[src/rtl/exec_sequencer_pkg.sv]
// Shared definitions for the RV32I execute sequencer and its ALU:
// opcode classes, funct3 codes, FSM state encoding and decode helpers.
package exec_sequencer_pkg;

    localparam int XLEN = 32;

    // instr[6:2] opcode classes
    localparam logic [4:0] OPC_LOAD   = 5'b00000;
    localparam logic [4:0] OPC_STORE  = 5'b01000;
    localparam logic [4:0] OPC_OP_IMM = 5'b00100;
    localparam logic [4:0] OPC_OP     = 5'b01100;
    localparam logic [4:0] OPC_LUI    = 5'b01101;
    localparam logic [4:0] OPC_AUIPC  = 5'b00101;
    localparam logic [4:0] OPC_JAL    = 5'b11011;
    localparam logic [4:0] OPC_JALR   = 5'b11001;
    localparam logic [4:0] OPC_BRANCH = 5'b11000;

    // ALU funct3 codes
    localparam logic [2:0] F3_ADD  = 3'b000;
    localparam logic [2:0] F3_SLL  = 3'b001;
    localparam logic [2:0] F3_SLT  = 3'b010;
    localparam logic [2:0] F3_SLTU = 3'b011;
    localparam logic [2:0] F3_XOR  = 3'b100;
    localparam logic [2:0] F3_SR   = 3'b101;
    localparam logic [2:0] F3_OR   = 3'b110;
    localparam logic [2:0] F3_AND  = 3'b111;

    // branch funct3 codes
    localparam logic [2:0] F3_BEQ  = 3'b000;
    localparam logic [2:0] F3_BNE  = 3'b001;
    localparam logic [2:0] F3_BLT  = 3'b100;
    localparam logic [2:0] F3_BGE  = 3'b101;
    localparam logic [2:0] F3_BLTU = 3'b110;
    localparam logic [2:0] F3_BGEU = 3'b111;

    typedef enum logic [2:0] {
        ST_IDLE,
        ST_EXEC,
        ST_CMP,
        ST_TGT,
        ST_DONE
    } state_t;

    function automatic logic opc_known(input logic [4:0] opc);
        return (opc == OPC_LOAD)   || (opc == OPC_STORE)
            || (opc == OPC_OP_IMM) || (opc == OPC_OP)
            || (opc == OPC_LUI)    || (opc == OPC_AUIPC)
            || (opc == OPC_JAL)    || (opc == OPC_JALR)
            || (opc == OPC_BRANCH);
    endfunction

    // Branches with funct3 010/011 have no defined comparison.
    function automatic logic instr_legal(
        input logic [4:0] opc,
        input logic [2:0] f3
    );
        if (!opc_known(opc))
            return 1'b0;
        if (opc == OPC_BRANCH && f3[2:1] == 2'b01)
            return 1'b0;
        return 1'b1;
    endfunction

    function automatic logic opc_writes_rd(input logic [4:0] opc);
        return (opc == OPC_LUI)  || (opc == OPC_AUIPC)
            || (opc == OPC_JAL)  || (opc == OPC_JALR)
            || (opc == OPC_OP)   || (opc == OPC_OP_IMM)
            || (opc == OPC_LOAD);
    endfunction

    // ALU operation used by the compare pass of a branch.
    function automatic logic [2:0] cmp_f3(input logic [2:0] f3);
        unique case (f3[2:1])
            2'b00:   return F3_XOR;
            2'b10:   return F3_SLT;
            2'b11:   return F3_SLTU;
            default: return F3_XOR;
        endcase
    endfunction

endpackage

[src/rtl/exec_sequencer_alu.sv]
// Shared RV32I ALU: arithmetic/logic for OP and OP-IMM, pass-through for
// LUI, and plain addition for every other opcode class.
// Ports: opcode1/2/3 select the operation, op1/op2 operands, result out.
// Shifts use the full op2 value; callers narrow the shift amount.
module exec_sequencer_alu
    import exec_sequencer_pkg::*;
(
    input  logic [4:0]  opcode1,
    input  logic [2:0]  opcode2,
    input  logic        opcode3,
    input  logic [31:0] op1,
    input  logic [31:0] op2,
    output logic [31:0] result
);

    logic is_arith;
    logic do_sub;

    assign is_arith = (opcode1 == OPC_OP) || (opcode1 == OPC_OP_IMM);
    // instr[30] in the immediate form is an immediate bit, not SUB
    assign do_sub   = (opcode1 == OPC_OP) && opcode3;

    always_comb begin
        result = '0;
        if (opcode1 == OPC_LUI) begin
            result = op1;
        end else if (is_arith) begin
            case (opcode2)
                F3_ADD:  result = do_sub ? op1 - op2 : op1 + op2;
                F3_SLL:  result = op1 << op2;
                F3_SLT:  result = {31'd0, $signed(op1) < $signed(op2)};
                F3_SLTU: result = {31'd0, op1 < op2};
                F3_XOR:  result = op1 ^ op2;
                F3_SR:   result = opcode3 ? 32'($signed(op1) >>> op2)
                                          : op1 >> op2;
                F3_OR:   result = op1 | op2;
                F3_AND:  result = op1 & op2;
                default: result = '0;
            endcase
        end else begin
            result = op1 + op2;
        end
    end

endmodule

[src/rtl/exec_sequencer.sv]
// Multi-cycle RV32I execute-stage sequencer around the shared ALU.
// Ports: in_valid/in_ready take instr, pc, rs1_val, rs2_val, imm;
// out_valid/out_ready return rd_we, rd_addr, rd_value, mem_addr, is_load,
// is_store, next_pc, branch_taken and illegal.
module exec_sequencer
    import exec_sequencer_pkg::*;
#(
    parameter int          XLEN     = 32,
    parameter logic [31:0] RESET_PC = 32'h0
) (
    input  logic            clk,
    input  logic            rst_n,
    input  logic            in_valid,
    output logic            in_ready,
    input  logic [31:0]     instr,
    input  logic [XLEN-1:0] pc,
    input  logic [XLEN-1:0] rs1_val,
    input  logic [XLEN-1:0] rs2_val,
    input  logic [XLEN-1:0] imm,
    output logic            out_valid,
    input  logic            out_ready,
    output logic            rd_we,
    output logic [4:0]      rd_addr,
    output logic [XLEN-1:0] rd_value,
    output logic [XLEN-1:0] mem_addr,
    output logic            is_load,
    output logic            is_store,
    output logic [XLEN-1:0] next_pc,
    output logic            branch_taken,
    output logic            illegal
);

    state_t state;
    state_t state_nxt;

    // in_ready stays low until the first clock after reset release
    logic started;

    logic [4:0]  opc_q;
    logic [2:0]  f3_q;
    logic [4:0]  rd_q;
    logic        b30_q;
    logic [31:0] pc_q;
    logic [31:0] rs1_q;
    logic [31:0] rs2_q;
    logic [31:0] imm_q;
    logic        taken_q;

    logic [4:0]  opc_in;
    logic [2:0]  f3_in;
    logic        legal_in;
    logic        accept;

    logic [4:0]  alu_opc1;
    logic [2:0]  alu_opc2;
    logic        alu_opc3;
    logic [31:0] alu_op1;
    logic [31:0] alu_op2;
    logic [31:0] alu_res;

    logic [31:0] inc_base;
    logic [31:0] pc_plus4;
    logic        taken_c;
    logic        is_shift;
    logic        unused_bits;

    assign opc_in   = instr[6:2];
    assign f3_in    = instr[14:12];
    assign legal_in = instr_legal(opc_in, f3_in);
    assign unused_bits = ^{instr[31], instr[29:15], instr[1:0]};

    assign in_ready  = (state == ST_IDLE) && started;
    assign out_valid = (state == ST_DONE);
    assign accept    = in_valid && in_ready;

    // One incrementer: the incoming pc feeds it only for an illegal
    // op, which is resolved on the handshake cycle itself.
    assign inc_base = (state == ST_IDLE) ? pc : pc_q;
    assign pc_plus4 = inc_base + 32'd4;

    assign is_shift = ((opc_q == OPC_OP) || (opc_q == OPC_OP_IMM))
                   && ((f3_q == F3_SLL) || (f3_q == F3_SR));

    always_comb begin
        taken_c = 1'b0;
        unique case (f3_q)
            F3_BEQ:  taken_c = (alu_res == 32'd0);
            F3_BNE:  taken_c = (alu_res != 32'd0);
            F3_BLT,
            F3_BLTU: taken_c = alu_res[0];
            F3_BGE,
            F3_BGEU: taken_c = !alu_res[0];
            default: taken_c = 1'b0;
        endcase
    end

    always_comb begin
        state_nxt = state;
        alu_opc1  = '0;
        alu_opc2  = '0;
        alu_opc3  = 1'b0;
        alu_op1   = '0;
        alu_op2   = '0;
        unique case (state)
            ST_IDLE: begin
                if (accept) begin
                    if (!legal_in)
                        state_nxt = ST_DONE;
                    else if (opc_in == OPC_BRANCH)
                        state_nxt = ST_CMP;
                    else
                        state_nxt = ST_EXEC;
                end
            end
            ST_EXEC: begin
                alu_opc1 = opc_q;
                alu_opc2 = f3_q;
                alu_opc3 = b30_q;
                alu_op1  = rs1_q;
                alu_op2  = imm_q;
                unique case (opc_q)
                    OPC_LUI: begin
                        alu_op1 = imm_q;
                        alu_op2 = '0;
                    end
                    OPC_AUIPC,
                    OPC_JAL: alu_op1 = pc_q;
                    OPC_OP:  alu_op2 = rs2_q;
                    default: ;
                endcase
                if (is_shift)
                    alu_op2 = {27'd0, alu_op2[4:0]};
                state_nxt = ST_DONE;
            end
            ST_CMP: begin
                alu_opc1  = OPC_OP;
                alu_opc2  = cmp_f3(f3_q);
                alu_op1   = rs1_q;
                alu_op2   = rs2_q;
                state_nxt = ST_TGT;
            end
            ST_TGT: begin
                alu_opc1  = OPC_BRANCH;
                alu_opc2  = f3_q;
                alu_op1   = pc_q;
                alu_op2   = imm_q;
                state_nxt = ST_DONE;
            end
            ST_DONE: begin
                if (out_ready)
                    state_nxt = ST_IDLE;
            end
            default: state_nxt = ST_IDLE;
        endcase
    end

    exec_sequencer_alu u_alu (
        .opcode1 (alu_opc1),
        .opcode2 (alu_opc2),
        .opcode3 (alu_opc3),
        .op1     (alu_op1),
        .op2     (alu_op2),
        .result  (alu_res)
    );

    always_ff @(posedge clk or negedge rst_n) begin
        if (!rst_n) begin
            state        <= ST_IDLE;
            started      <= 1'b0;
            opc_q        <= '0;
            f3_q         <= '0;
            rd_q         <= '0;
            b30_q        <= 1'b0;
            pc_q         <= '0;
            rs1_q        <= '0;
            rs2_q        <= '0;
            imm_q        <= '0;
            taken_q      <= 1'b0;
            rd_we        <= 1'b0;
            rd_addr      <= '0;
            rd_value     <= '0;
            mem_addr     <= '0;
            is_load      <= 1'b0;
            is_store     <= 1'b0;
            next_pc      <= RESET_PC;
            branch_taken <= 1'b0;
            illegal      <= 1'b0;
        end else begin
            state   <= state_nxt;
            started <= 1'b1;
            if (accept) begin
                opc_q <= opc_in;
                f3_q  <= f3_in;
                rd_q  <= instr[11:7];
                b30_q <= instr[30];
                pc_q  <= pc;
                rs1_q <= rs1_val;
                rs2_q <= rs2_val;
                imm_q <= imm;
                if (!legal_in) begin
                    rd_we        <= 1'b0;
                    rd_addr      <= instr[11:7];
                    rd_value     <= '0;
                    mem_addr     <= '0;
                    is_load      <= 1'b0;
                    is_store     <= 1'b0;
                    next_pc      <= pc_plus4;
                    branch_taken <= 1'b0;
                    illegal      <= 1'b1;
                end
            end
            if (state == ST_EXEC) begin
                rd_we        <= opc_writes_rd(opc_q) && (rd_q != 5'd0);
                rd_addr      <= rd_q;
                is_load      <= (opc_q == OPC_LOAD);
                is_store     <= (opc_q == OPC_STORE);
                branch_taken <= 1'b0;
                illegal      <= 1'b0;
                if (opc_q == OPC_JAL || opc_q == OPC_JALR)
                    rd_value <= pc_plus4;
                else
                    rd_value <= alu_res;
                if (opc_q == OPC_LOAD || opc_q == OPC_STORE)
                    mem_addr <= alu_res;
                else
                    mem_addr <= '0;
                if (opc_q == OPC_JAL)
                    next_pc <= alu_res;
                else if (opc_q == OPC_JALR)
                    next_pc <= {alu_res[31:1], 1'b0};
                else
                    next_pc <= pc_plus4;
            end
            if (state == ST_CMP)
                taken_q <= taken_c;
            if (state == ST_TGT) begin
                rd_we        <= 1'b0;
                rd_addr      <= rd_q;
                rd_value     <= '0;
                mem_addr     <= '0;
                is_load      <= 1'b0;
                is_store     <= 1'b0;
                branch_taken <= taken_q;
                illegal      <= 1'b0;
                next_pc      <= taken_q ? alu_res : pc_plus4;
            end
        end
    end

endmodule

[config.mk]
export PLATFORM = asap7
export DESIGN_NAME = exec_sequencer
export DESIGN_NICKNAME = d
export VERILOG_FILES = /design/src/rtl/exec_sequencer_pkg.sv /design/src/rtl/exec_sequencer_alu.sv /design/src/rtl/exec_sequencer.sv
export SDC_FILE = /design/constraint.sdc
export NUM_CORES = 1
export LEC_CHECK = 0
export BUFFER_PORTS_ARGS = -buffer_cell BUFx4_ASAP7_75t_R
export CAP_MARGIN = 10
export CORE_ASPECT_RATIO = 0.9
export CORE_MARGIN = 1
export CORE_UTILIZATION = 50
export CORNER = TC
export DETAILED_ROUTE_END_ITERATION = 6
export PLACE_DENSITY = 0.85
export SYNTH_ARGS = -nofsm -noshare
export SYNTH_HDL_FRONTEND = slang
export SYNTH_SLANG_ARGS = --single-unit
[constraint.sdc]
# times in ps, capacitances in fF
create_clock -name clk -period 880 [get_ports clk]
set_input_delay 88 -clock clk [delete_from_list [all_inputs] [get_ports clk]]
set_output_delay 88 -clock clk [all_outputs]
set_load 2 [all_outputs]
==> flow_metrics.env <==
export IMPL_status="finished, violations left"
export IMPL_failed_checks="max-slew violations"
export IMPL_avgViaCountPerCell=9.53
export IMPL_setup_tns_final_ps=0
export IMPL_ys_seq_elements=253
export IMPL_synthArstFlopShare=1.00
export IMPL_worst_skew_pair_late_latency_ps=89
export IMPL_route_antenna_remaining_nets=0
export IMPL_start_util=0.505
export IMPL_final_hold_viol_count=0
export IMPL_leakage_nw=408
export IMPL_ys_top_cells_by_area="DFFASRHQNx1, AO21x1, AND2x2"
export IMPL_setup_buffers_after_cts=0
export IMPL_yosys_area_top_type_share=0.234
export IMPL_fp_coreArea_um2=814
export IMPL_setup_viol=0
export IMPL_rsz0062_at_grt="false"
export IMPL_clock_skew_ps=10.3
export IMPL_area_delta_synth_final_pct=9.33
export IMPL_largest_net_degree_at_the_start_of_global_routing=131
export IMPL_floorplan_die_width_um=32.2
export IMPL_synth_warning_count=1
export IMPL_routed_via_count=37400
export IMPL_drcViolationCount=0
export IMPL_worstSetupPathType="reg2reg"
export IMPL_cts_max_path_buffers=3
export IMPL_regToRegStartpoint="opc_q[0]"
export IMPL_multi_input_comb_area_um2=286
export IMPL_layout_drive_gt1_share=0.309
export IMPL_detailedRoute_firstIterationViolations=1543
export IMPL_slew_limit_headroom=-0.0847
export IMPL_cts_sinks=253
export IMPL_cts_tree="built"
export IMPL_clk_pin_slew_ps=16
export IMPL_register_area_um2=95.9
export IMPL_maxCapViolations=0
export IMPL_setup_worst_path_end_class="register"
export IMPL_htreeDepth=1
export IMPL_synth_most_common_cell="AO21x1"
export IMPL_synth_largest_area_cell="DFFASRHQNx1"
export IMPL_cpMaxStageDelayCell="DFFASRHQNx1"
export IMPL_clk_root_buffer_cell="BUFx8"
export IMPL_path_delay_family="simple AND/OR/NAND/NOR gates"
export IMPL_place_gp_congestion=0.727
export IMPL_first_global_vias=30900
export IMPL_final_nets=3830
export IMPL_power_per_cell_area_nw_per_um2=5620
export IMPL_setup_worst_path_start="opc_q[0]"
export IMPL_worstSetupEndpoint="taken_q"
export IMPL_total_stage_count_of_the_critical_path=18
export IMPL_synth_lib_cells_used_distinct=48
export IMPL_synthTopCellsByCount="AO21x1, DFFASRHQNx1, BUFx2"
export IMPL_cpPeakStageDelay_ps=92
export IMPL_dr_pass1_iters=4
export IMPL_fin_crit_ps=868
export IMPL_ir_worst_vdd_v=0.00276
export IMPL_crit_path_buf_inv_count=1
export IMPL_maxSlewViolCount=33
export IMPL_post_route_period_util=0.987
export IMPL_holdCritPathClass="in2async"
export IMPL_cts_repair_resized=0
export IMPL_tritoncts_num_buffers=15
export IMPL_die_y_um=29.2
export IMPL_fmaxAchievable_ghz=1.15
export IMPL_place_port_buffers=253
export IMPL_fill_cells=4039
export IMPL_cell_breakdown_of_the_critical_path="NAND2x2 -> OR5x1 -> AND2x2 -> AO21x1 -> OR5x1 -> OR4x2 -> BUFx10 -> NAND2x2 -> AO32x1 -> AO221x1 -> AO31x2 -> AO22x1 -> AND4x1 -> AND5x1 -> AND5x1 -> AND3x1 -> AO221x1 -> OA211x2"
export IMPL_postCtsHoldBufs=0
export IMPL_final_util=0.552
export IMPL_worstSetupStartpointType="register"
export IMPL_detailed_place_hpwl_mm=10.8
export IMPL_grt_first_pass_wirelength_mm=19.0
export IMPL_reg2reg_depth=18
export IMPL_cp_data_arrival_time_ps=932
export IMPL_post_drt_wl_per_cell_um=3.45
export IMPL_synthesized_instance_count=3326
export IMPL_ff2ff_setup_slack_ps=12
export IMPL_ioPinCount=272
export IMPL_crit_path_max_fanout=29
export IMPL_dieArea_um2=940
export IMPL_placement_rows=100
export IMPL_dominantRegCellSynth="DFFASRHQNx1"
export IMPL_cp_data_required_time_ps=944
export IMPL_max_slew_worst_pin_slew_ps=347
export IMPL_antenna_diode_instance_count=0
export IMPL_grt_overflow_total=0
export IMPL_syn_cell_area_um2=411
export IMPL_post_synth_cell_area_avg_um2=0.123
export IMPL_gr_usage_all_layers=0.163
export IMPL_r2r_end="taken_q"
export IMPL_synth_seq_area_share=0.234
export IMPL_routed_wl_mm=13.5
-- worst min path at each step --
stage | cells after the start | slack, ps | end | startpoint
2_1_floorplan | 1 | 55 | mem_addr[29] | mem_addr[29]
3_3_place_gp | 1 | 57 | mem_addr[29] | mem_addr[29]
3_5_place_dp | 1 | 58 | next_pc[21] | next_pc[21]
4_1_cts | 1 | 18 | rd_addr[2] | rst_n
5_1_grt | 1 | 16 | started | rst_n
6_report | 1 | 14 | started | rst_n
-- stage by stage --
step	instance area, um2	hold slack (ps)	instances	setup slack [ps]	total power [mW]
6_report	449	14.2	3922	11.9	2.52
5_1_grt	449	15.9	3922	1.29	2.57
4_1_cts	449	18.4	3921	36.8	2.48
3_5_place_dp	443	57.8	3897	48.5	2.23
3_3_place_gp	443	57.4	3897	51.3	2.21
2_1_floorplan	422	55.1	3579	4.69	1.96
-- worst reg2reg max path, stage delays in order, from the launching register on --
cell,delay [ps]
DFFASRHQNx1,92
NAND2x2,22
OR5x1,76
AND2x2,60
AO21x1,57
OR5x1,51
OR4x2,53
BUFx10,37
NAND2x2,41
AO32x1,34
AO221x1,37
AO31x2,28
AO22x1,47
AND4x1,39
AND5x1,44
AND5x1,47
AND3x1,29
AO221x1,26
OA211x2,27
-- layout by cell type (no fill, tap or decap), types with 9 or more instances in the layout --
cell type    Yosys  final
OA21x2         109    109
NOR2x1         185    185
AOI211x1        53     53
OA31x2          15     15
OR3x1          209    209
INVx1          195    195
BUFx6f           9     13
TIEHIx1          1    254
NAND3x1         19     19
AO21x1         416    416
NAND2x1        185    185
OA22x2          51     51
AND3x1         192    192
BUFx4            0    252
AO22x1          49     49
OR2x2           52     52
OR5x1           14     14
DFFASRHQNx1    253    253
AOI221x1         9      9
XOR2x2          12     12
OAI22x1         42     42
AO221x1         70     70
OAI21x1         81     81
AO211x2         60     60
XNOR2x2         77     77
BUFx16f          0     12
MAJx2           57     57
AND2x2         222    222
AOI22x1         10     10
AND4x1          44     44
AOI21x1        108    108
NOR3x1          14     14
OR4x1           56     56
BUFx3           14     53
AND5x1          13     13
OA211x2         95     95
AO32x1          65     65
-- metal layers --
layer | routed length, um | track usage | vias up
M2 | 3670 | 0.359 | 19300
M6 | 48 | 0.0000654 | 2
M1 | - | - | 12700
M4 | 3100 | 0.0968 | 680
M3 | 5950 | 0.299 | 4606
M7 | 7 | 0.000826 | -
M5 | 761 | 0.0532 | 58
-- cell families (layout without fill, tap and decap cells) --
group,after synthesis,in the layout,share of synthesized area
DFF,253,253,0.234
AOI/OAI and AO/OA,1259,1259,0.374
other,1,254,0.000107
adders and majority gates,59,59,0.0192
xor gates and xnor gates,89,89,0.0348
and+or+nand+nor,1209,1209,0.269
buffers and inverters,456,548,0.0694
-- area by class of cell --
class / instances / area share
multi-input cells: 2616 / 0.637
flip-flops and latches: 253 / 0.214
repair buffers: 325 / 0.0755
tie cells: 254 / 0.0247
inverters: 199 / 0.0196
well taps: 251 / 0.0163
clock buffers: 20 / 0.0114
clock inverters: 4 / 0.00149
-- power breakdown --
group,switching (mW),internal [mW]
Clock,0.125,0.125
Sequential,0.143,0.493
Combinational,0.924,0.714
-- sequential cells by signal, indices dropped and copies added, names as in the netlist --
name and count:
rs2_q 32, rd_we 1, pc_q 32, rd_addr 5, mem_addr 32, next_pc 32, b30_q 1, rd_q 5
branch_taken 1, rd_value 32, illegal 1, rs1_q 32, f3_q 3, started 1, is_store 1, is_load 1
state 3, opc_q 5, taken_q 1, imm_q 32
Power figures use the tool's default switching activity.
